File: src/rtl/mem_port_arbiter_if.sv
`default_nettype none
// ============================================================================
//  Module   : mem_port_arbiter_if
//  Purpose  : Bundles the requester-side and memory-side signals of the
//             three-port memory arbiter.
//  Modports : slave  - the arbiter's view (takes requests and memory beats,
//                      drives grants, beat strobes and the memory command).
//             master - the environment's view (requesters plus memory).
//  Signals  : req_read/req_write[3], req_addr[60], req_wrdata[192],
//             grant/ready/err[3], rddata[32], mem_addr[20], mem_read,
//             mem_write, mem_wrdata[64], mem_ready, mem_rddata[32].
//  Revision : 1.0 - initial release
// ============================================================================
interface mem_port_arbiter_if;
    // Requester side; port i uses bit i, addr bits [20i+19:20i],
    // write data bits [64i+63:64i].
    logic [2:0]   req_read;
    logic [2:0]   req_write;
    logic [59:0]  req_addr;
    logic [191:0] req_wrdata;
    logic [2:0]   grant;
    logic [2:0]   ready;
    logic [2:0]   err;
    logic [31:0]  rddata;

    // Memory side.
    logic [19:0]  mem_addr;
    logic         mem_read;
    logic         mem_write;
    logic [63:0]  mem_wrdata;
    logic         mem_ready;
    logic [31:0]  mem_rddata;

    modport slave (
        input  req_read, req_write, req_addr, req_wrdata,
        output grant, ready, err, rddata,
        output mem_addr, mem_read, mem_write, mem_wrdata,
        input  mem_ready, mem_rddata
    );

    modport master (
        output req_read, req_write, req_addr, req_wrdata,
        input  grant, ready, err, rddata,
        input  mem_addr, mem_read, mem_write, mem_wrdata,
        output mem_ready, mem_rddata
    );
endinterface
`default_nettype wire

File: src/rtl/mem_port_arbiter.sv
`default_nettype none
// ============================================================================
//  Module   : mem_port_arbiter
//  Purpose  : Shares one external memory port between display scanout
//             (port 0, strict priority), texture cache (port 1) and the
//             framebuffer writer (port 2, round-robin with port 1). One
//             transaction is outstanding at a time; each completes as two
//             32-bit beats (high word first) that are returned to the owner.
//             A per-beat watchdog aborts stalled transactions.
//  Ports    : clk, rst (synchronous, active-high)
//             bus (mem_port_arbiter_if.slave) - requests, grants, beat
//             strobes, error strobes and the memory command/beat signals.
//  Params   : TIMEOUT - cycles allowed for each beat (2..255).
//  Revision : 1.0 - initial release
// ============================================================================
module mem_port_arbiter #(
    parameter int unsigned TIMEOUT = 63
) (
    input  wire logic         clk,
    input  wire logic         rst,
    mem_port_arbiter_if.slave bus
);

    localparam logic [1:0] c_idle    = 2'd0;
    localparam logic [1:0] c_beat_hi = 2'd1;
    localparam logic [1:0] c_beat_lo = 2'd2;

    // Counter value of the last cycle in which a beat is still accepted.
    localparam logic [7:0] c_last_wait = 8'(TIMEOUT - 1);

    logic [1:0]  state_q,    state_d;
    logic [1:0]  owner_q,    owner_d;
    logic        is_write_q, is_write_d;
    logic [19:0] addr_q,     addr_d;
    logic [63:0] wrdata_q,   wrdata_d;
    logic [1:0]  rr_q,       rr_d;
    logic [7:0]  cnt_q,      cnt_d;
    logic [2:0]  grant_q,    grant_d;
    logic [2:0]  ready_q,    ready_d;
    logic [2:0]  err_q,      err_d;
    logic [31:0] rddata_q,   rddata_d;

    logic [2:0]  w_req;
    logic [1:0]  w_win;
    logic        w_win_valid;
    logic [19:0] w_sel_addr;
    logic [63:0] w_sel_wrdata;
    logic        w_sel_write;
    logic        w_busy;
    logic        w_beat;
    logic        w_expire;

    function automatic logic [2:0] f_onehot(input logic [1:0] port);
        case (port)
            2'd0:    f_onehot = 3'b001;
            2'd1:    f_onehot = 3'b010;
            2'd2:    f_onehot = 3'b100;
            default: f_onehot = 3'b000;
        endcase
    endfunction

    // ------------------------------------------------------------------
    // Arbitration: port 0 first, then ports 1/2 with rr_q as tie-breaker.
    // ------------------------------------------------------------------
    assign w_req       = bus.req_read | bus.req_write;
    assign w_win_valid = |w_req;

    always_comb begin
        w_win = 2'd0;
        if (w_req[0]) begin
            w_win = 2'd0;
        end else if (w_req[1] && w_req[2]) begin
            w_win = rr_q;
        end else if (w_req[1]) begin
            w_win = 2'd1;
        end else if (w_req[2]) begin
            w_win = 2'd2;
        end
    end

    // A port asserting both read and write is treated as a write.
    always_comb begin
        w_sel_addr   = bus.req_addr[19:0];
        w_sel_wrdata = bus.req_wrdata[63:0];
        w_sel_write  = bus.req_write[0];
        case (w_win)
            2'd1: begin
                w_sel_addr   = bus.req_addr[39:20];
                w_sel_wrdata = bus.req_wrdata[127:64];
                w_sel_write  = bus.req_write[1];
            end
            2'd2: begin
                w_sel_addr   = bus.req_addr[59:40];
                w_sel_wrdata = bus.req_wrdata[191:128];
                w_sel_write  = bus.req_write[2];
            end
            default: begin
                w_sel_addr   = bus.req_addr[19:0];
                w_sel_wrdata = bus.req_wrdata[63:0];
                w_sel_write  = bus.req_write[0];
            end
        endcase
    end

    // mem_ready counts in every beat-state cycle, including the command
    // cycle. A beat in the last permitted cycle wins over expiry.
    assign w_busy   = (state_q != c_idle);
    assign w_beat   = w_busy & bus.mem_ready;
    assign w_expire = w_busy & ~bus.mem_ready & (cnt_q == c_last_wait);

    // ------------------------------------------------------------------
    // State register
    // ------------------------------------------------------------------
    always_ff @(posedge clk) begin
        if (rst) begin
            state_q    <= c_idle;
            owner_q    <= 2'd0;
            is_write_q <= 1'b0;
            addr_q     <= 20'd0;
            wrdata_q   <= 64'd0;
            rr_q       <= 2'd1;
            cnt_q      <= 8'd0;
            grant_q    <= 3'b000;
            ready_q    <= 3'b000;
            err_q      <= 3'b000;
            rddata_q   <= 32'd0;
        end else begin
            state_q    <= state_d;
            owner_q    <= owner_d;
            is_write_q <= is_write_d;
            addr_q     <= addr_d;
            wrdata_q   <= wrdata_d;
            rr_q       <= rr_d;
            cnt_q      <= cnt_d;
            grant_q    <= grant_d;
            ready_q    <= ready_d;
            err_q      <= err_d;
            rddata_q   <= rddata_d;
        end
    end

    // ------------------------------------------------------------------
    // Next-state logic
    // ------------------------------------------------------------------
    always_comb begin
        state_d = state_q;
        case (state_q)
            c_idle: begin
                if (w_win_valid) begin
                    state_d = c_beat_hi;
                end
            end
            c_beat_hi: begin
                if (w_beat) begin
                    state_d = c_beat_lo;
                end else if (w_expire) begin
                    state_d = c_idle;
                end
            end
            c_beat_lo: begin
                if (w_beat || w_expire) begin
                    state_d = c_idle;
                end
            end
            default: state_d = c_idle;
        endcase
    end

    // ------------------------------------------------------------------
    // Output / datapath logic
    // ------------------------------------------------------------------
    always_comb begin
        owner_d    = owner_q;
        is_write_d = is_write_q;
        addr_d     = addr_q;
        wrdata_d   = wrdata_q;
        rr_d       = rr_q;
        cnt_d      = cnt_q;
        grant_d    = 3'b000;
        ready_d    = 3'b000;
        err_d      = 3'b000;
        rddata_d   = rddata_q;

        if (!w_busy && w_win_valid) begin
            owner_d    = w_win;
            is_write_d = w_sel_write;
            addr_d     = w_sel_addr;
            wrdata_d   = w_sel_wrdata;
            grant_d    = f_onehot(w_win);
            cnt_d      = 8'd0;
            // Port-0 grants leave the 1/2 rotation untouched.
            if (w_win == 2'd1) begin
                rr_d = 2'd2;
            end else if (w_win == 2'd2) begin
                rr_d = 2'd1;
            end
        end else if (w_beat) begin
            ready_d  = f_onehot(owner_q);
            rddata_d = bus.mem_rddata;
            cnt_d    = 8'd0;
        end else if (w_expire) begin
            err_d = f_onehot(owner_q);
            cnt_d = 8'd0;
        end else if (w_busy) begin
            cnt_d = cnt_q + 8'd1;
        end
    end

    // The command pulse coincides with the grant pulse.
    assign bus.grant      = grant_q;
    assign bus.ready      = ready_q;
    assign bus.err        = err_q;
    assign bus.rddata     = rddata_q;
    assign bus.mem_addr   = addr_q;
    assign bus.mem_wrdata = wrdata_q;
    assign bus.mem_read   = (|grant_q) & ~is_write_q;
    assign bus.mem_write  = (|grant_q) &  is_write_q;

endmodule
`default_nettype wire

File: src/flat_wrapper.sv
// flat-port wrapper written by rule: the top's interface ports become plain ports
module mem_port_arbiter_flat 
#(
    parameter int unsigned TIMEOUT = 63
)
  (clk, rst, bus_req_read, bus_req_write, bus_req_addr, bus_req_wrdata, bus_grant, bus_ready, bus_err, bus_rddata, bus_mem_addr, bus_mem_read, bus_mem_write, bus_mem_wrdata, bus_mem_ready, bus_mem_rddata);
  mem_port_arbiter_if bus_i ();
  input  wire logic clk;
  input  wire logic rst;
  input wire logic [$bits(bus_i.req_read)-1:0] bus_req_read;
  input wire logic [$bits(bus_i.req_write)-1:0] bus_req_write;
  input wire logic [$bits(bus_i.req_addr)-1:0] bus_req_addr;
  input wire logic [$bits(bus_i.req_wrdata)-1:0] bus_req_wrdata;
  output wire logic [$bits(bus_i.grant)-1:0] bus_grant;
  output wire logic [$bits(bus_i.ready)-1:0] bus_ready;
  output wire logic [$bits(bus_i.err)-1:0] bus_err;
  output wire logic [$bits(bus_i.rddata)-1:0] bus_rddata;
  output wire logic [$bits(bus_i.mem_addr)-1:0] bus_mem_addr;
  output wire logic [$bits(bus_i.mem_read)-1:0] bus_mem_read;
  output wire logic [$bits(bus_i.mem_write)-1:0] bus_mem_write;
  output wire logic [$bits(bus_i.mem_wrdata)-1:0] bus_mem_wrdata;
  input wire logic [$bits(bus_i.mem_ready)-1:0] bus_mem_ready;
  input wire logic [$bits(bus_i.mem_rddata)-1:0] bus_mem_rddata;
  assign bus_i.req_read = bus_req_read;
  assign bus_i.req_write = bus_req_write;
  assign bus_i.req_addr = bus_req_addr;
  assign bus_i.req_wrdata = bus_req_wrdata;
  assign bus_grant = bus_i.grant;
  assign bus_ready = bus_i.ready;
  assign bus_err = bus_i.err;
  assign bus_rddata = bus_i.rddata;
  assign bus_mem_addr = bus_i.mem_addr;
  assign bus_mem_read = bus_i.mem_read;
  assign bus_mem_write = bus_i.mem_write;
  assign bus_mem_wrdata = bus_i.mem_wrdata;
  assign bus_i.mem_ready = bus_mem_ready;
  assign bus_i.mem_rddata = bus_mem_rddata;
  mem_port_arbiter #(.TIMEOUT(TIMEOUT)) u_core (.clk(clk), .rst(rst), .bus(bus_i));
endmodule
File: config.mk
export PLATFORM = asap7
export DESIGN_NAME = mem_port_arbiter_flat
export DESIGN_NICKNAME = d
export VERILOG_FILES = /design/src/rtl/mem_port_arbiter_if.sv /design/src/rtl/mem_port_arbiter.sv /design/src/flat_wrapper.sv
export SDC_FILE = /design/constraint.sdc
export NUM_CORES = 1
export LEC_CHECK = 0
export BUFFER_PORTS_ARGS = -buffer_cell BUFx2_ASAP7_75t_R
export CAP_MARGIN = 25
export CORE_AREA = 1.2 1.2 15.9 16.1
export CORNER = TC
export CTS_CLUSTER_SIZE = 28
export DETAILED_ROUTE_END_ITERATION = 10
export DIE_AREA = 0 0 17.1 17.3
export PLACE_DENSITY = 0.8
export SYNTH_ARGS = -nofsm -noshare
export SYNTH_HDL_FRONTEND = slang
export SYNTH_SLANG_ARGS = --single-unit
export TNS_END_PERCENT = 20
File: constraint.sdc
# times in ps, capacitances in fF
create_clock -name clk -period 290 [get_ports clk]
set_input_delay 14.5 -clock clk [delete_from_list [all_inputs] [get_ports clk]]
set_output_delay 14.5 -clock clk [all_outputs]
set_load 10 [all_outputs]
File: asap7_excerpts/config.mk
# From asap7/config.mk (excerpt)
# A value set with ?= is a default, which the design's own settings replace.
export DONT_USE_CELLS          = *x1p*_ASAP7* *xp*_ASAP7*
export DONT_USE_CELLS          += SDF* ICG*
export IO_PLACER_H             ?= M4
export IO_PLACER_V             ?= M5
export PLACE_DENSITY ?= 0.60
export MIN_ROUTING_LAYER       ?= M2
export MIN_CLK_ROUTING_LAYER   ?= M4
export MAX_ROUTING_LAYER       ?= M7
File: asap7_excerpts/tech.lef
# From asap7/lef/asap7_tech_1x_201209.lef (excerpt)
LAYER M2
  TYPE ROUTING ;
  DIRECTION HORIZONTAL ;
  WIDTH 0.018 ;
  PITCH 0.045 0.036 ;
END M2
LAYER M3
  TYPE ROUTING ;
  DIRECTION VERTICAL ;
  PITCH 0.036 ;
  WIDTH 0.018 ;
END M3
LAYER M4
  TYPE ROUTING ;
  DIRECTION HORIZONTAL ;
  PITCH 0.048 ;
  WIDTH 0.024 ;
END M4
LAYER M5
  TYPE ROUTING ;
  DIRECTION VERTICAL ;
  PITCH 0.048 ;
  WIDTH 0.024 ;
END M5
LAYER M6
  TYPE ROUTING ;
  DIRECTION HORIZONTAL ;
  PITCH 0.064 ;
  WIDTH 0.032 ;
END M6
LAYER M7
  TYPE ROUTING ;
  DIRECTION VERTICAL ;
  PITCH 0.064 ;
  WIDTH 0.032 ;
  TYPE ROUTING ;
  DIRECTION VERTICAL ;
END M7
# From asap7/lef/asap7sc7p5t_28_R_1x_220121a.lef (excerpt)
SITE asap7sc7p5t
  CLASS CORE ;
  SIZE 0.054 BY 0.270 ;
END asap7sc7p5t
File: asap7_excerpts/setRC.tcl
# From asap7/setRC.tcl (excerpt)
# kohm/um and fF/um, for estimates until the routed wires are extracted.
set_layer_rc -layer M2 -resistance 4.62311E-02 -capacitance 1.84542E-01
set_layer_rc -layer M3 -resistance 3.63251E-02 -capacitance 1.53955E-01
set_layer_rc -layer M4 -resistance 2.03083E-02 -capacitance 1.89434E-01
set_layer_rc -layer M5 -resistance 1.93005E-02 -capacitance 1.71593E-01
set_layer_rc -layer M6 -resistance 1.18619E-02 -capacitance 1.76146E-01
set_layer_rc -layer M7 -resistance 1.25311E-02 -capacitance 1.47030E-01
set_wire_rc -signal -resistance 3.23151E-02 -capacitance 1.73323E-01
set_wire_rc -clock -resistance 5.13971E-02 -capacitance 1.44549E-01
File: asap7_excerpts/cells.lib
/* An excerpt, not the whole library; the values are those that the flow read. It holds, for a
   selection of cell families, the type with the most instances after synthesis (run 1). It also
   covers part of the worst setup path after layout (run 1). Some of that path's arcs have their
   delay table, with only the index points near the path's slews and loads. Where several tables fit
   an arc's edges, the slowest sets its delay; tables that set no delay on this path are left out.
   The other tables are samples, cut to their first index points. All files have the units and
   conditions of the first. Everything else is left out. */
/* asap7/lib/NLDM/asap7sc7p5t_AO_RVT_TT_nldm_211120.lib.gz */
library (asap7sc7p5t_AO_RVT_TT_nldm_211120) {
  delay_model : table_lookup;
  capacitive_load_unit (1,ff);
  leakage_power_unit : "1pW";
  time_unit : "1ps";
  voltage_unit : "1V";
  nom_temperature : 25;
  nom_voltage : 0.7;
  operating_conditions (PVT_0P7V_25C) {
    process : 1;
    temperature : 25;
    voltage : 0.7;
  }
  lu_table_template (delay_template_7x7_x1) {
    variable_1 : input_net_transition;
    variable_2 : total_output_net_capacitance;
  }
  cell (AO21x1_ASAP7_75t_R) {
    area : 0.08748;
    leakage_power () {
      value : 121.333;
    }
    pin (Y) {
      direction : output;
      function : "(A1 * A2) + (B)";
      max_capacitance : 46.08;
      timing () {
        related_pin : "A2";
        timing_sense : positive_unate;
        timing_type : combinational;
        cell_fall (delay_template_7x7_x1) {
          index_1 ("5, 10");
          index_2 ("0.72, 1.44");
          values ( \
            "18.8993, 21.9158", \
            "20.3209, 23.341" \
          );
        }
      }
    }
    pin (A1) {
      direction : input;
      capacitance : 0.556025;
      rise_capacitance : 0.556025;
      fall_capacitance : 0.547479;
    }
    pin (A2) {
      direction : input;
      capacitance : 0.57002;
      rise_capacitance : 0.57002;
      fall_capacitance : 0.56961;
    }
    pin (B) {
      direction : input;
      capacitance : 0.570737;
      rise_capacitance : 0.56451;
      fall_capacitance : 0.570737;
    }
  }
  cell (AO22x1_ASAP7_75t_R) {
    area : 0.13122;
    pin (Y) {
      direction : output;
      function : "(A1 * A2) + (B1 * B2)";
      max_capacitance : 46.08;
      timing () {
        related_pin : "A2";
        timing_sense : positive_unate;
        timing_type : combinational;
        when : "(A1 * !B1 * B2)";
        cell_fall (delay_template_7x7_x1) {
          index_1 ("20, 40, 80, 160");
          index_2 ("0.72, 1.44");
          values ( \
            "28.4602, 31.7514", \
            "33.1199, 36.4404", \
            "40.1289, 43.6502", \
            "49.9659, 53.7622" \
          );
        }
      }
    }
    pin (A1) {
      direction : input;
      capacitance : 0.373286;
      rise_capacitance : 0.373286;
      fall_capacitance : 0.372736;
    }
    pin (A2) {
      direction : input;
      capacitance : 0.408576;
      rise_capacitance : 0.404259;
      fall_capacitance : 0.408576;
    }
    pin (B1) {
      direction : input;
      capacitance : 0.396932;
      rise_capacitance : 0.396932;
      fall_capacitance : 0.391589;
    }
    pin (B2) {
      direction : input;
      capacitance : 0.423442;
      rise_capacitance : 0.423442;
      fall_capacitance : 0.423239;
    }
  }
}
/* asap7/lib/NLDM/asap7sc7p5t_INVBUF_RVT_TT_nldm_220122.lib.gz */
library (asap7sc7p5t_INVBUF_RVT_TT_nldm_211120) {
  lu_table_template (delay_template_7x7_x1) {
    variable_1 : input_net_transition;
    variable_2 : total_output_net_capacitance;
  }
  cell (BUFx10_ASAP7_75t_R) {
    area : 0.20412;
    pin (Y) {
      direction : output;
      function : "A";
      max_capacitance : 368.64;
      timing () {
        related_pin : "A";
        timing_sense : positive_unate;
        timing_type : combinational;
        cell_fall (delay_template_7x7_x1) {
          index_1 ("5, 10, 20");
          index_2 ("11.52, 23.04, 46.08");
          values ( \
            "24.6511, 29.5356, 38.0035", \
            "26.4885, 31.3623, 39.8417", \
            "30.1376, 35.0221, 43.5095" \
          );
        }
      }
    }
    pin (A) {
      direction : input;
      capacitance : 1.20694;
      rise_capacitance : 1.20694;
      fall_capacitance : 1.20673;
    }
  }
  cell (BUFx2_ASAP7_75t_R) {
    area : 0.0729;
    leakage_power () {
      value : 136.426;
    }
    pin (Y) {
      direction : output;
      function : "A";
      max_capacitance : 92.16;
    }
    pin (A) {
      direction : input;
      capacitance : 0.534279;
      rise_capacitance : 0.534279;
      fall_capacitance : 0.53423;
    }
  }
  cell (INVx1_ASAP7_75t_R) {
    area : 0.04374;
    leakage_power () {
      value : 51.1588;
    }
    pin (Y) {
      direction : output;
      function : "!A";
      max_capacitance : 46.08;
    }
    pin (A) {
      direction : input;
      capacitance : 0.619928;
      rise_capacitance : 0.619928;
      fall_capacitance : 0.619647;
    }
  }
}
/* asap7/lib/NLDM/asap7sc7p5t_OA_RVT_TT_nldm_211120.lib.gz */
library (asap7sc7p5t_OA_RVT_TT_nldm_211120) {
  lu_table_template (delay_template_7x7_x1) {
    variable_1 : input_net_transition;
    variable_2 : total_output_net_capacitance;
  }
  cell (OA21x2_ASAP7_75t_R) {
    area : 0.10206;
    pin (Y) {
      direction : output;
      function : "(A1 * B) + (A2 * B)";
      max_capacitance : 92.16;
      timing () {
        related_pin : "B";
        timing_sense : positive_unate;
        timing_type : combinational;
        when : "(A1 * !A2)";
        cell_fall (delay_template_7x7_x1) {
          index_1 ("20, 40, 80");
          index_2 ("1.44, 2.88");
          values ( \
            "22.3075, 25.2924", \
            "28.3945, 31.4929", \
            "36.7889, 40.1235" \
          );
        }
      }
    }
    pin (A1) {
      direction : input;
      capacitance : 0.554684;
      rise_capacitance : 0.547145;
      fall_capacitance : 0.554684;
    }
    pin (A2) {
      direction : input;
      capacitance : 0.584891;
      rise_capacitance : 0.583924;
      fall_capacitance : 0.584891;
    }
    pin (B) {
      direction : input;
      capacitance : 0.572654;
      rise_capacitance : 0.572654;
      fall_capacitance : 0.565111;
    }
  }
}
/* asap7/lib/NLDM/asap7sc7p5t_SEQ_RVT_TT_nldm_220123.lib */
library (asap7sc7p5t_SEQ_RVT_TT_nldm_220123) {
  lu_table_template (delay_template_7x7) {
    variable_1 : input_net_transition;
    variable_2 : total_output_net_capacitance;
  }
  power_lut_template (passive_power_template_7x1) {
    variable_1 : input_transition_time;
  }
  cell (DFFHQNx1_ASAP7_75t_R) {
    area : 0.2916;
    leakage_power () {
      value : 229.737;
    }
    pin (QN) {
      direction : output;
      function : "IQN";
      max_capacitance : 46.08;
      timing () {
        related_pin : "CLK";
        timing_sense : non_unate;
        timing_type : rising_edge;
        cell_fall (delay_template_7x7) {
          index_1 ("5, 10, 20, 40");
          index_2 ("0.72, 1.44");
          values ( \
            "45.3965, 50.6291", \
            "47.1353, 52.3665", \
            "50.4067, 55.6394", \
            "56.0443, 61.2689" \
          );
        }
      }
    }
    pin (CLK) {
      direction : input;
      capacitance : 0.474736;
      rise_capacitance : 0.474467;
      fall_capacitance : 0.474736;
      internal_power () {
        when : "(!D * !QN)";
        fall_power (passive_power_template_7x1) {
          index_1 ("5, 10, 20");
          values ( \
            "0.573837, 0.570405, 0.564506" \
          );
        }
      }
    }
    pin (D) {
      direction : input;
      capacitance : 0.558822;
      rise_capacitance : 0.558822;
      fall_capacitance : 0.555706;
    }
    ff (IQN,IQNN) {
      clocked_on : "CLK";
      next_state : "!D";
    }
  }
}
/* asap7/lib/NLDM/asap7sc7p5t_SIMPLE_RVT_TT_nldm_211120.lib.gz */
library (asap7sc7p5t_SIMPLE_RVT_TT_nldm_211120) {
  lu_table_template (delay_template_7x7_x1) {
    variable_1 : input_net_transition;
    variable_2 : total_output_net_capacitance;
  }
  cell (AND2x2_ASAP7_75t_R) {
    area : 0.08748;
    pin (Y) {
      direction : output;
      function : "(A * B)";
      max_capacitance : 92.16;
      timing () {
        related_pin : "A";
        timing_sense : positive_unate;
        timing_type : combinational;
        cell_fall (delay_template_7x7_x1) {
          index_1 ("20, 40, 80");
          index_2 ("2.88, 5.76");
          values ( \
            "28.5315, 33.8085", \
            "35.2617, 40.5906", \
            "45.4473, 51.0381" \
          );
        }
      }
    }
    pin (A) {
      direction : input;
      capacitance : 0.483326;
      rise_capacitance : 0.483326;
      fall_capacitance : 0.470103;
    }
    pin (B) {
      direction : input;
      capacitance : 0.526322;
      rise_capacitance : 0.526025;
      fall_capacitance : 0.526322;
    }
  }
  cell (OR4x2_ASAP7_75t_R) {
    area : 0.11664;
    pin (Y) {
      direction : output;
      function : "(A) + (B) + (C) + (D)";
      max_capacitance : 92.16;
      timing () {
        related_pin : "A";
        timing_sense : positive_unate;
        timing_type : combinational;
        cell_fall (delay_template_7x7_x1) {
          index_1 ("5, 10, 20");
          index_2 ("2.88, 5.76, 11.52");
          values ( \
            "45.3534, 52.7577, 64.7591", \
            "46.1792, 53.568, 65.5786", \
            "48.3726, 55.7825, 67.7893" \
          );
        }
      }
    }
    pin (A) {
      direction : input;
      capacitance : 0.594252;
      rise_capacitance : 0.594252;
      fall_capacitance : 0.593237;
    }
    pin (B) {
      direction : input;
      capacitance : 0.551577;
      rise_capacitance : 0.539858;
      fall_capacitance : 0.551577;
    }
    pin (C) {
      direction : input;
      capacitance : 0.548324;
      rise_capacitance : 0.536945;
      fall_capacitance : 0.548324;
    }
    pin (D) {
      direction : input;
      capacitance : 0.565738;
      rise_capacitance : 0.553435;
      fall_capacitance : 0.565738;
    }
  }
}
Word level (Yosys, flattened, before mapping)
Index checks and enable logic that the tools add are counted.
Operators by class
  add/sub/neg operators: 1
  eq/ne operators: 10
  multiplexer cells: 16
  bitwise logic cells: 11
  reduce and logical (&&, ||, !) cells: 18
Operators by type and width (number)
  $pmux 64 s2: 1
  $pmux 20 s2: 1
  $mux 2: 10
  $pmux 3 s3: 2
  $reduce_or 3->1: 3
  $add 8x1->8 const B: 1
  $eq 8x6->1 const B: 1
  $reduce_or 4->1: 2
  $eq 2x1->1 const B: 3
  $eq 2x2->1 const B: 3
  $logic_not 2->1: 3
  $pmux 2 s3: 1
  $and 1x1->1: 5
  $not 1->1: 5
  $ne 2x1->1 const B: 2
  $reduce_and 2->1: 2
  $reduce_bool 2->1: 2
  $ne 3x1->1 const B: 1
  $or 3x3->3: 1
  $reduce_and 3->1: 1
  $logic_and 1x1->1: 2
  $pmux 1 s2: 1
  $reduce_or 2->1: 1
  $logic_not 1->1: 1
  $logic_or 1x1->1: 1
Storage, ports and cells
  register bits after elaboration: 140
  output and inout bits: 127
  word-level logic and storage cells: 67

Longest topological paths before layout
Gate-level depths: netlist (run 1).
  word-level depth: 8
  depth in mapped cells: 7

Least setup slack after synthesis (run 1)
No wires, ideal clock.
  path type: reg-to-reg
  start point: register u_core.state_q[0]
  end point: register u_core.owner_q[1]
  setup time: 20.2 ps
  data arrival time: 247.5 ps
  required time: 269.8 ps
  slack: 22.2 ps
  cell stages (with the launch flop): 7
  clock period less this slack: 267.8 ps
  cells stage by stage: DFFHQNx1 > AND2x2 > OA21x2 > AND2x2 > BUFx2 > BUFx2 > AO22x1
On the way
  longest elaborated chain between the ends: 3
RTL lines
  start, declared: RTL line mem_port_arbiter.sv:31  | logic [1:0] state_q, state_d;
  start signal, assigned: RTL line mem_port_arbiter.sv:116  | state_q <= c_idle;
  start signal, assigned: RTL line mem_port_arbiter.sv:128  | state_q <= state_d;
  $reduce_bool 2->1: RTL line mem_port_arbiter.sv:107  | assign w_busy = (state_q != c_idle);
  $logic_not 1->1: RTL line mem_port_arbiter.sv:184  | if (!w_busy && w_win_valid) begin
  $logic_and 1x1->1: RTL line mem_port_arbiter.sv:184
  end signal, assigned: RTL line mem_port_arbiter.sv:129  | owner_q <= owner_d;
  end, declared: RTL line mem_port_arbiter.sv:32  | logic [1:0] owner_q, owner_d;
Every way passes these cells.
A chain may end at the register's enable or synchronous reset.

Worst setup path in the final report (run 1)
  start point: register u_core.rr_q[0]
  end point: register u_core.wrdata_q[25] (netlist: u_core.bus.mem_wrdata[25])
On the way
  longest elaborated chain between the ends: 4
  elaborated cells between the ends (all ways): 5
RTL lines
  start, declared: RTL line mem_port_arbiter.sv:36  | logic [1:0] rr_q, rr_d;
  start signal, assigned: RTL line mem_port_arbiter.sv:133  | rr_q <= rr_d;
  $mux 2 (*): RTL line mem_port_arbiter.sv:72  | end else if (w_req[1] && w_req[2]) begin
  $mux 2 (*): RTL line mem_port_arbiter.sv:70  | if (w_req[0]) begin
  $eq 2x2->1 or $eq 2x1->1 (tied branches): RTL line mem_port_arbiter.sv:86  | case (w_win)
  $pmux 64 s2 (*): RTL line mem_port_arbiter.sv:86
  end signal, assigned: RTL line mem_port_arbiter.sv:132  | wrdata_q <= wrdata_d;
  end, declared: RTL line mem_port_arbiter.sv:35  | logic [63:0] wrdata_q, wrdata_d;
Every way passes the cells marked *; elsewhere a longest branch is shown, timed or not.

Cells and area after synthesis (run 1), for the excerpt's cell types
Instances and area
  DFFHQNx1: number 140, total area 40.824 µm²
  INVx1: number 137, total area 5.992 µm²
  AO21x1: number 104, total area 9.098 µm²
  AO22x1: number 85, total area 11.154 µm²
  BUFx2: number 64, total area 4.666 µm²
  AND2x2: number 6, total area 0.525 µm²
  OA21x2: number 2, total area 0.204 µm²
  OR4x2: number 1, total area 0.117 µm²
  types not in the excerpt (20): number 199, total area 22.366 µm²
  all cells: number 738, total area 94.945 µm²

Cell delays on the worst setup path of the routed design (run 1)
Extracted parasitics: loads include the wires, and delays are computed at the effective capacitance, not at the whole load.
Launch
  path type: reg-to-reg
  clock arrival at the launching flip-flop: 82.9 ps
Arcs
  DFFHQNx1: pins CLK to QN, transitions rise to fall, input wire delay 0.0 ps, input slew 16.5 ps, load capacitance 1.09 fF, cell delay 51.9 ps
  OA21x2: pins B to Y, transitions fall to fall, input wire delay 0.0 ps, input slew 21.7 ps, load capacitance 0.77 fF, cell delay 21.4 ps
  OR4x2: pins A to Y, transitions fall to fall, input wire delay 0.1 ps, input slew 8.9 ps, load capacitance 4.25 fF, cell delay 49.3 ps
  AND2x2: pins A to Y, transitions fall to fall, input wire delay 0.3 ps, input slew 28.5 ps, load capacitance 3.52 fF, cell delay 32.4 ps
  BUFx10: pins A to Y, transitions fall to fall, input wire delay 0.5 ps, input slew 17.5 ps, load capacitance 31.08 fF, cell delay 27.7 ps
  AO22x1: pins A2 to Y, transitions fall to fall, input wire delay 21.0 ps, input slew 73.6 ps, load capacitance 1.02 fF, cell delay 40.5 ps
  BUFx2: pins A to Y, transitions fall to fall, input wire delay 0.1 ps, input slew 14.4 ps, load capacitance 1.02 fF, cell delay 20.9 ps
  AO21x1: pins A2 to Y, transitions fall to fall, input wire delay 0.1 ps, input slew 8.2 ps, load capacitance 0.87 fF, cell delay 20.4 ps
End of the path
  data arrival time: 369.4 ps
  required time: 367.9 ps
  slack: -1.5 ps

==> impl_metrics.yaml, run 1 <==
run_status:
  run_status: "complete, but fails checks"
  failed_checks: "hold timing, setup timing"
synthesis:
  syn_area_per_cell_um2: 0.129
  netlist_area_um2: 94.9
  ys_seq_elements: 140
  synth-seq-area-share_pct: 43.0
  synth_flop_cell: "DFFHQNx1_ASAP7_75t_R"
  synthDominantCellAreaShare_pct: 43.0
  syn_nets: 1031
  netlist.top_cell.by_area: "DFFHQNx1_ASAP7_75t_R"
  post_synth_num_cell_types: 28
  synth-async-reset-ratio_pct: 0
  synth_area_leaders: "DFFHQNx1_ASAP7_75t_R, AO22x1_ASAP7_75t_R, AO32x1_ASAP7_75t_R"
  yosys_warnings: 1
  netlist_instances: 738
drt:
  num_vias: 12866
  route.layer.m2.wl_mm: 1.22
  drt_iter0_drc: 415
  drt_first_pass_iters: 4
  wl_per_cell_um: 2.56
  dr_wl_m3_mm: 2.27
  detail-route-antenna-nets: 0
  detailroute.wirelength.m4_um: 689
  detail_route.vias_per_cell: 7.14
  drc_errors: 0
  routed_wl_mm: 4.62
power_and_ir_drop:
  total_leakage_power_nw: 159
  design_power_total_w: 0.00261
  worst_ir_drop_vdd_uv: 5690
  power.density_cell_area_mw_per_mm2: 15100
critical_path:
  path_buf_inv: 2
  critPathKind: "flip-flop to flip-flop"
  worst-endpoint-required_ps: 368
  crit_path_end_kind: "flip-flop"
  worst_ep_arrival_time_ps: 369
  worst_path_dominant_cell_family: "compound AO/OA/AOI/OAI gates"
  worst-path-max-fanout: 50
  worst_path_max_delay_cell: "DFFHQNx1_ASAP7_75t_R"
  critPathLaunchType: "flip-flop"
  cp_slowest_stage_delay_ps: 52
  cp_cell_sequence: "OA21x2, OR4x2, AND2x2, BUFx10, AO22x1, BUFx2, AO21x1"
timing:
  finalSetupViolations: 2
  max_freq_mhz: 3430
  whs_ps: -25.6
  final-max-slew-violation-count: 0
  slew_headroom_pct: 69.4
  worst_clock_skew_ps: 5.28
  tightest_pin_transition_ps: 98.0
  period_needed_ps: 292
  worst_slack_ps: -1.52
  post_route_fraction_of_the_period_consumed_by_the_critical_path_pct: 101
  final_hold_fails: 43
  final.setup.tns_ps: -1.61
  grt_setup_unrepaired: "false"
die:
  initial_core_util_pct: 44.5
  coreArea_um2: 213
  io-pin-count: 420
  die_h_um: 17.3
  fp-row-count: 54
  die_area_um2: 296
  die_w_um: 17.1
layout:
  post_route_cells_drive_above_1_share_pct: 64.8
  diodes: 0
  areaGrowthSynthToFinish_pct: 81.7
  final_nets: 1973
clock_network:
  cts_max_level: 4
  worstSkewPairLatency_ps: 83
  clk_path_buf_depth: 2
  cts_made_buffers: 17
  clkSlewWorstSetupHoldPaths_ps: 18
  clock_sink_count: 140
  tritoncts_clock_tree: "done"
  root_buffer: "BUFx4_ASAP7_75t_R"
job:
  maxCapViolations: 0
place:
  dp_hpwl_mm: 2.32
  port_buffers: 419
  weighted_congestion_reported_at_the_end_of_routability_driven_placement: 0.584
global_route:
  grt_pass1_wl_mm: 5.05
  grt_remaining_overflow: 0
  grt_pass1_vias: 9807
  grt_start_max_net_pins: 52
  global_route.usage.total_pct: 13.2
hold_path:
  hold_path_class: "input pin to flip-flop"
## state kept, by name (all words and copies together) (netlist names)
| signal | cells |
|---|---|
| u_core.bus.mem_wrdata | 64 |
| u_core.bus.err | 3 |
| u_core.cnt_q | 8 |
| u_core.bus.mem_addr | 20 |
| u_core.rr_q | 2 |
| u_core.state_q | 2 |
| u_core.bus.ready | 3 |
| u_core.owner_q | 2 |
| u_core.is_write_q | 1 |
| u_core.bus.grant | 3 |
| u_core.bus.rddata | 32 |
## path summary, 6_finish.rpt
kind                                        from  slack, ps  cells past startpoint                                      to
hold / removal                  bus_req_addr[55]        -26                      3    u_core.bus.mem_addr[15]$_SDFFE_PP0P_
setup reg to reg     u_core.rr_q[0]$_SDFFE_PP1P_         -2                      7  u_core.bus.mem_wrdata[25]$_SDFFE_PP0P_
hold reg to reg   u_core.owner_q[1]$_SDFFE_PP0P_         63                      1          u_core.bus.ready[1]$_SDFF_PP0_
setup / recovery     u_core.rr_q[0]$_SDFFE_PP1P_         -2                      7  u_core.bus.mem_wrdata[25]$_SDFFE_PP0P_
## tightest hold or removal path: cells and delay by family
family / cells / cell delay, ps
AO/OA/AOI/OAI: 2 / 42
buffers and inverters: 1 / 16
## report_power, final
part	leakage [nW]	switching [W]	internal (W)
sequential	31.4	0.0000380	0.000754
clock	8.28	0.000286	0.000340
combinational	119	0.000741	0.000452
## what timing repair did
action / CTS / global route
hold buffers: 251 / 301
endpoints found under the hold margin: 122 / 86
endpoints found under the setup margin: 0 / 36
setup buffers: 0 / 1
resized for setup: 0 / 2
## kinds of logic (layout without fill, tap and decap cells)
kind of cell / count (synthesis) / in the layout / synth area share, %
xor gates and xnor gates: 8 / 8 / 1.35
DFF: 140 / 140 / 43.0
buffers and inverters: 206 / 1161 / 12.0
and+or+nand+nor: 55 / 55 / 5.28
AOI/OAI and AO/OA: 329 / 329 / 38.4
## cell usage in the layout, fill, tap and decap left out, types with 8 or more instances in the layout
master and count:
BUFx3_ASAP7_75t_R 11, BUFx2_ASAP7_75t_R 971, BUFx10_ASAP7_75t_R 18, INVx1_ASAP7_75t_R 137, AO21x2_ASAP7_75t_R 13, AO21x1_ASAP7_75t_R 104
AND3x1_ASAP7_75t_R 9, OA211x2_ASAP7_75t_R 36, AO32x1_ASAP7_75t_R 84, AO22x1_ASAP7_75t_R 85, NOR2x1_ASAP7_75t_R 14, NAND2x1_ASAP7_75t_R 8
DFFHQNx1_ASAP7_75t_R 140
## cell usage after synthesis (6+ instances only)
library cell          number
INVx1_ASAP7_75t_R        137
XNOR2x2_ASAP7_75t_R        7
AND2x2_ASAP7_75t_R         6
DFFHQNx1_ASAP7_75t_R     140
OA211x2_ASAP7_75t_R       36
NAND2x1_ASAP7_75t_R        8
AO21x2_ASAP7_75t_R        13
AO22x1_ASAP7_75t_R        85
AO32x1_ASAP7_75t_R        84
AO21x1_ASAP7_75t_R       104
NOR2x1_ASAP7_75t_R        14
BUFx2_ASAP7_75t_R         64
AND3x1_ASAP7_75t_R         9
## per-layer routing
metal	share of wire (%)	vias up	track usage, %
M7	0.087	-	0
M6	0	4	0
M5	9.4	6	6.87
M4	15	384	8.40
M3	49	1619	25.2
M2	26	6297	24.9
M1	-	4556	-
## metrics by stage
stage	instances	util [%]	worst slack [ps]	instance area, um2
final	1801	80.9	-1.52	173
after global placement	1216	58.9	12.9	126
after detailed placement	1216	58.9	10.4	126
after CTS	1499	70.5	11.0	150
after floorplan	738	-	22.2	94.9
after global routing	1801	80.9	3.40	173
## final cells by class
class,count,area [um2]
Clock inverter,13,2.27
Fill cell,647,40.9
Multi-Input combinational cell,392,42.7
Sequential cell,140,40.8
Timing Repair Buffer,992,73.3
Clock buffer,19,4.24
Inverter,137,5.99
Tap cell,108,3.15
(Power assumes the default switching activity.)
==> inputs of run 2 (changes only) <==
--- a/config.mk
+++ b/config.mk
@@ -13,6 +13,8 @@
 export DETAILED_ROUTE_END_ITERATION = 10
 export DIE_AREA = 0 0 17.1 17.3
 export PLACE_DENSITY = 0.8
+export SETUP_SLACK_MARGIN = 5.0
+export SKIP_LAST_GASP = 1
 export SYNTH_ARGS = -nofsm -noshare
 export SYNTH_HDL_FRONTEND = slang
 export SYNTH_SLANG_ARGS = --single-unit
==> run 2 against run 1 <==
The flow still finishes with violations (hold timing, setup timing). Setup slack improved by 0.41 ps. Global-route usage about the same. Sequential share of layout area unchanged. Clock skew increased by 0.20 ps. Hold slack got worse by 2.3 ps. Cell count about the same. Utilization unchanged. Largest cell class unchanged.
==> impl_metrics.yaml, run 2 (synthesis gave the netlist of run 1 again) <==
timing:
  max_freq_mhz: 3440
  final_hold_fails: 39
  period_needed_ps: 291
  slew_headroom_pct: 71.0
  final-max-slew-violation-count: 0
  whs_ps: -28.0
  worst_clock_skew_ps: 5.48
  grt_setup_unrepaired: "true"
  finalSetupViolations: 1
  post_route_fraction_of_the_period_consumed_by_the_critical_path_pct: 100
  worst_slack_ps: -1.10
  tightest_pin_transition_ps: 92.7
  final.setup.tns_ps: -1.10
critical_path:
  critPathKind: "flip-flop to flip-flop"
  critPathLaunchType: "flip-flop"
  cp_cell_sequence: "OA21x2, OR4x2, XOR2x2, BUFx6f, AO32x1, AO21x1"
  crit_path_end_kind: "flip-flop"
  worst_ep_arrival_time_ps: 360
  reg2reg_depth: 6
  timing.critical_path.depth: 6
  worst_path_max_delay_cell: "OR4x2_ASAP7_75t_R"
  cp_slowest_stage_delay_ps: 54
  path_buf_inv: 1
  worst_path_dominant_cell_family: "compound AO/OA/AOI/OAI gates"
  worst-endpoint-required_ps: 359
  setup.reg_to_reg.worst_slack_ps: -1
  worst-path-max-fanout: 35
die:
  fp-row-count: 54
  die_w_um: 17.1
  io-pin-count: 420
  die_area_um2: 296
  coreArea_um2: 213
  die_h_um: 17.3
  initial_core_util_pct: 44.5
layout:
  post_route_cells_drive_above_1_share_pct: 64.8
  final_nets: 1972
  diodes: 0
  most-common-layout-cells: "BUFx2_ASAP7_75t_R, DFFHQNx1_ASAP7_75t_R, INVx1_ASAP7_75t_R"
  finalNonFillerCells: 1800
  areaGrowthSynthToFinish_pct: 81.7
  largest_reg_flops: 64
  area_of_the_multi_input_gates_um2: 42.7
  nFillCells: 660
  register_area_um2: 40.8
  leading_cell_type_in_the_layout_fill_and_taps_excluded: "BUFx2_ASAP7_75t_R"
  fin_util_pct: 80.9
global_route:
  grt_start_max_net_pins: 52
  global_route.usage.total_pct: 13.2
  grt_pass1_wl_mm: 5.04
  grt_pass1_vias: 9840
  grt_remaining_overflow: 0
drt:
  detail-route-antenna-nets: 0
  drc_errors: 0
  wl_per_cell_um: 2.59
  drt_iter0_drc: 413
  routed_wl_mm: 4.66
  detail_route.vias_per_cell: 7.14
  num_vias: 12851
  drt_first_pass_iters: 4
clock_network:
  cts_max_level: 4
  tritoncts_clock_tree: "done"
  clock_sink_count: 140
  worstSkewPairLatency_ps: 84
  clk_path_buf_depth: 2
  clkSlewWorstSetupHoldPaths_ps: 20
  cts_made_buffers: 17
  root_buffer: "BUFx4_ASAP7_75t_R"
power_and_ir_drop:
  worst_ir_drop_vdd_uv: 5840
  total_leakage_power_nw: 158
  design_power_total_w: 0.00261
  power.density_cell_area_mw_per_mm2: 15100
hold_path:
  hold_path_class: "input pin to flip-flop"
  timing.hold.worst_path_depth: 3
place:
  port_buffers: 419
  weighted_congestion_reported_at_the_end_of_routability_driven_placement: 0.584
  dp_hpwl_mm: 2.32
  placedCellCount: 1216
run_status:
  run_status: "complete, but fails checks"
  failed_checks: "hold timing, setup timing"
job:
  maxCapViolations: 0
==> run 2: final timing paths <==
check,from,end
max reg2reg,u_core.rr_q[0]$_SDFFE_PP1P_,u_core.bus.mem_addr[9]$_SDFFE_PP0P_
min,bus_req_wrdata[158],u_core.bus.mem_wrdata[30]$_SDFFE_PP0P_
max,u_core.rr_q[0]$_SDFFE_PP1P_,u_core.bus.mem_addr[9]$_SDFFE_PP0P_
min reg2reg,u_core.owner_q[1]$_SDFFE_PP0P_,u_core.bus.ready[1]$_SDFF_PP0_
==> run 2: per-stage QoR <==
| stage | cell area, um2 | setup slack (ps) |
|---|---|---|
| 5_1_grt | 173 | -1.19 |
| 3_5_place_dp | 126 | 10.4 |
| 2_1_floorplan | 94.9 | 22.2 |
| 3_3_place_gp | 126 | 12.9 |
| 4_1_cts | 150 | 11.0 |
| 6_report | 173 | -1.10 |
==> run 2: power by group <==
part | internal [W] | switching (W) | total [W]
logic | 0.000451 | 0.000743 | 0.00119
clock network | 0.000340 | 0.000283 | 0.000623
registers | 0.000754 | 0.0000396 | 0.000794
total | 0.00154 | 0.00107 | 0.00261
==> run 2: routing by layer <==
metal,global-route usage [%],up-vias,wire [um]
M1,-,4554,-
M2,24.9,6291,1220
M3,25.0,1603,2270
M4,8.18,403,722
M5,7.22,0,454
M6,0,0,0
M7,0,-,0
==> run 2: cell type report <==
cell class / instances / share of cell area (%)
well taps: 108 / 1.83
repair buffers: 991 / 42.5
multi-input cells: 392 / 24.8
inverters: 137 / 3.47
clock buffers: 19 / 2.46
flip-flops and latches: 140 / 23.7
clock inverters: 13 / 1.32
==> run 2: repair_timing <==
action / CTS / global route
resized for setup: 0 / 4
setup endpoints to repair: 0 / 41
setup buffers: 0 / 1
hold endpoints to repair: 122 / 86
hold buffers: 250 / 301
==> run 2: worst reg2reg max path, stage by stage (launching register included) <==
cell                  delay (ps)
DFFHQNx1_ASAP7_75t_R          52
OA21x2_ASAP7_75t_R            22
OR4x2_ASAP7_75t_R             54
XOR2x2_ASAP7_75t_R            48
BUFx6f_ASAP7_75t_R            30
AO32x1_ASAP7_75t_R            47
AO21x1_ASAP7_75t_R            23
==> inputs of run 3 (changes only) <==
--- a/config.mk
+++ b/config.mk
@@ -12,7 +12,9 @@
 export CTS_CLUSTER_SIZE = 28
 export DETAILED_ROUTE_END_ITERATION = 10
 export DIE_AREA = 0 0 17.1 17.3
+export MAX_ROUTING_LAYER = M5
 export PLACE_DENSITY = 0.8
+export RECOVER_POWER = 50
 export SETUP_SLACK_MARGIN = 5.0
 export SKIP_LAST_GASP = 1
 export SYNTH_ARGS = -nofsm -noshare
==> run 3 against run 2 <==
The run still ends with hold timing, setup timing unresolved. Total power increased by 1.5%. Via count up 0.19%. Highest routed layer unchanged. Largest cell class unchanged. Hold slack improved by 0.13 ps.
==> impl_metrics.yaml, run 3 (synthesis gave the netlist of run 1 again) <==
run_status:
  run_status: "complete, but fails checks"
  failed_checks: "hold timing, setup timing"
clock_network:
  clk_path_buf_depth: 2
  worstSkewPairLatency_ps: 86
  cts_resized: 0
  root_buffer: "BUFx4_ASAP7_75t_R"
  cts_max_level: 4
  clkSlewWorstSetupHoldPaths_ps: 18
  cts_made_buffers: 17
  clock_sink_count: 140
  tritoncts_clock_tree: "done"
global_route:
  grt_pass1_vias: 9951
  groute.layer.m3.usage_pct: 26.0
  global_route.usage.total_pct: 17.5
  grt_busiest_layer: "M2"
  grt_pass1_wl_mm: 5.15
  grt_remaining_overflow: 0
  globalRoutem2Util_pct: 26.4
  grt_start_max_net_pins: 51
  grt_use_m4_pct: 6.98
power_and_ir_drop:
  design_power_total_w: 0.00265
  total_leakage_power_nw: 159
  worst_ir_drop_vdd_uv: 6280
  power.density_cell_area_mw_per_mm2: 15300
critical_path:
  crit_path_end_kind: "flip-flop"
  reg2reg_depth: 6
  cp_slowest_stage_delay_ps: 53
  critPathLaunchType: "flip-flop"
  cp_cell_sequence: "OA21x2, OR4x2, AND2x2, BUFx10, AO22x1, AO21x2"
  critPathKind: "flip-flop to flip-flop"
  worst_ep_arrival_time_ps: 367
  setup.reg_to_reg.worst_slack_ps: -0.4
  worst_path_max_delay_cell: "DFFHQNx1_ASAP7_75t_R"
  worst-path-max-fanout: 50
  worst-endpoint-required_ps: 367
drt:
  detailroute.wirelength.m4_um: 685
  routed_wl_mm: 4.76
  drc_errors: 0
  drt_first_pass_iters: 4
  detail_route.vias_per_cell: 7.14
  dr_wl_m3_mm: 2.38
  route.layer.m2.wl_mm: 1.29
  num_vias: 12876
  detail-route-antenna-nets: 0
  wl_per_cell_um: 2.64
  drt_iter0_drc: 382
die:
  die_w_um: 17.1
  fp-row-count: 54
  die_h_um: 17.3
  die_area_um2: 296
  initial_core_util_pct: 44.5
  io-pin-count: 420
  coreArea_um2: 213
timing:
  finalSetupViolations: 1
  post_route_fraction_of_the_period_consumed_by_the_critical_path_pct: 100
  worst_slack_ps: -0.370
  worst_clock_skew_ps: 8.12
  max_freq_mhz: 3440
  whs_ps: -27.9
  final-max-slew-violation-count: 0
  period_needed_ps: 290
  final_hold_fails: 38
  slew_headroom_pct: 71.7
  tightest_pin_transition_ps: 90.6
  grt_setup_unrepaired: "false"
place:
  dp_hpwl_mm: 2.32
  port_buffers: 419
  postPlaceCellArea_um2: 126
  placedCellCount: 1219
  weighted_congestion_reported_at_the_end_of_routability_driven_placement: 0.634
layout:
  largest_reg_flops: 64
  post_route_cells_drive_above_1_share_pct: 64.9
  finalNonFillerCells: 1804
  leading_cell_type_in_the_layout_fill_and_taps_excluded: "BUFx2_ASAP7_75t_R"
  fin_util_pct: 81.0
  final_design_area_no_fill_um2: 173
  nFillCells: 713
  areaGrowthSynthToFinish_pct: 82.1
  diodes: 0
  most-common-layout-cells: "BUFx2_ASAP7_75t_R, DFFHQNx1_ASAP7_75t_R, INVx1_ASAP7_75t_R"
  final_nets: 1976
hold_path:
  hold_path_class: "input pin to flip-flop"
  timing.hold.worst_path_depth: 3
job:
  maxCapViolations: 0
## run 3: changes by cell type in the layout (fill, tap and decap cells not counted), sizes merged
cell     previous run  this run
BUF              1010      1015
CKINVDC             4         3
## run 3: report_power, final
part | total (W) | internal, W | switching (W)
Combinational | 0.00120 | 0.000455 | 0.000749
Clock | 0.000651 | 0.000372 | 0.000279
Sequential | 0.000795 | 0.000755 | 0.0000403
Total | 0.00265 | 0.00158 | 0.00107
## run 3: critical path, delay by kind of cell, from the launching register on
family | cells | cell delay (ps)
simple gates | 2 | 83
compound gates | 3 | 92
buf+inv | 1 | 30
flops | 1 | 53
## run 3: layout make-up
type / instances / area (um2) / area share (%)
clock inverter: 12 / 1.97 / 1.14
inverter: 137 / 5.99 / 3.47
clock buffer: 20 / 4.68 / 2.71
multi-input combinational: 392 / 42.7 / 24.7
sequential: 140 / 40.8 / 23.6
timing repair buffer: 995 / 73.6 / 42.5
tap: 108 / 3.15 / 1.82
## run 3: worst paths after layout
path                                  start                                endpoint
max             u_core.rr_q[0]$_SDFFE_PP1P_  u_core.bus.mem_wrdata[53]$_SDFFE_PP0P_
min reg2reg  u_core.owner_q[1]$_SDFFE_PP0P_          u_core.bus.ready[1]$_SDFF_PP0_
min                     bus_req_wrdata[134]   u_core.bus.mem_wrdata[6]$_SDFFE_PP0P_
max reg2reg     u_core.rr_q[0]$_SDFFE_PP1P_  u_core.bus.mem_wrdata[53]$_SDFFE_PP0P_
## run 3: what timing repair did
item                                   CTS  global route
hold buffers                           252           301
endpoints found under the hold margin  121            86
setup buffers                            0             0
## run 3: layer usage
layer,share of wire [%],vias up
M1,-,4562
M2,27,6358
M3,50,1611
M4,14,345
M5,8.5,0
M6,0,0
M7,0,-
## run 3: stage by stage
stage | setup WS, ps | TNS (ps)
2_1_floorplan | 22.2 | 0
4_1_cts | 18.5 | 0
6_report | -0.370 | -0.370
3_3_place_gp | 18.5 | 0
3_5_place_dp | 15.2 | 0
5_1_grt | 2.03 | 0
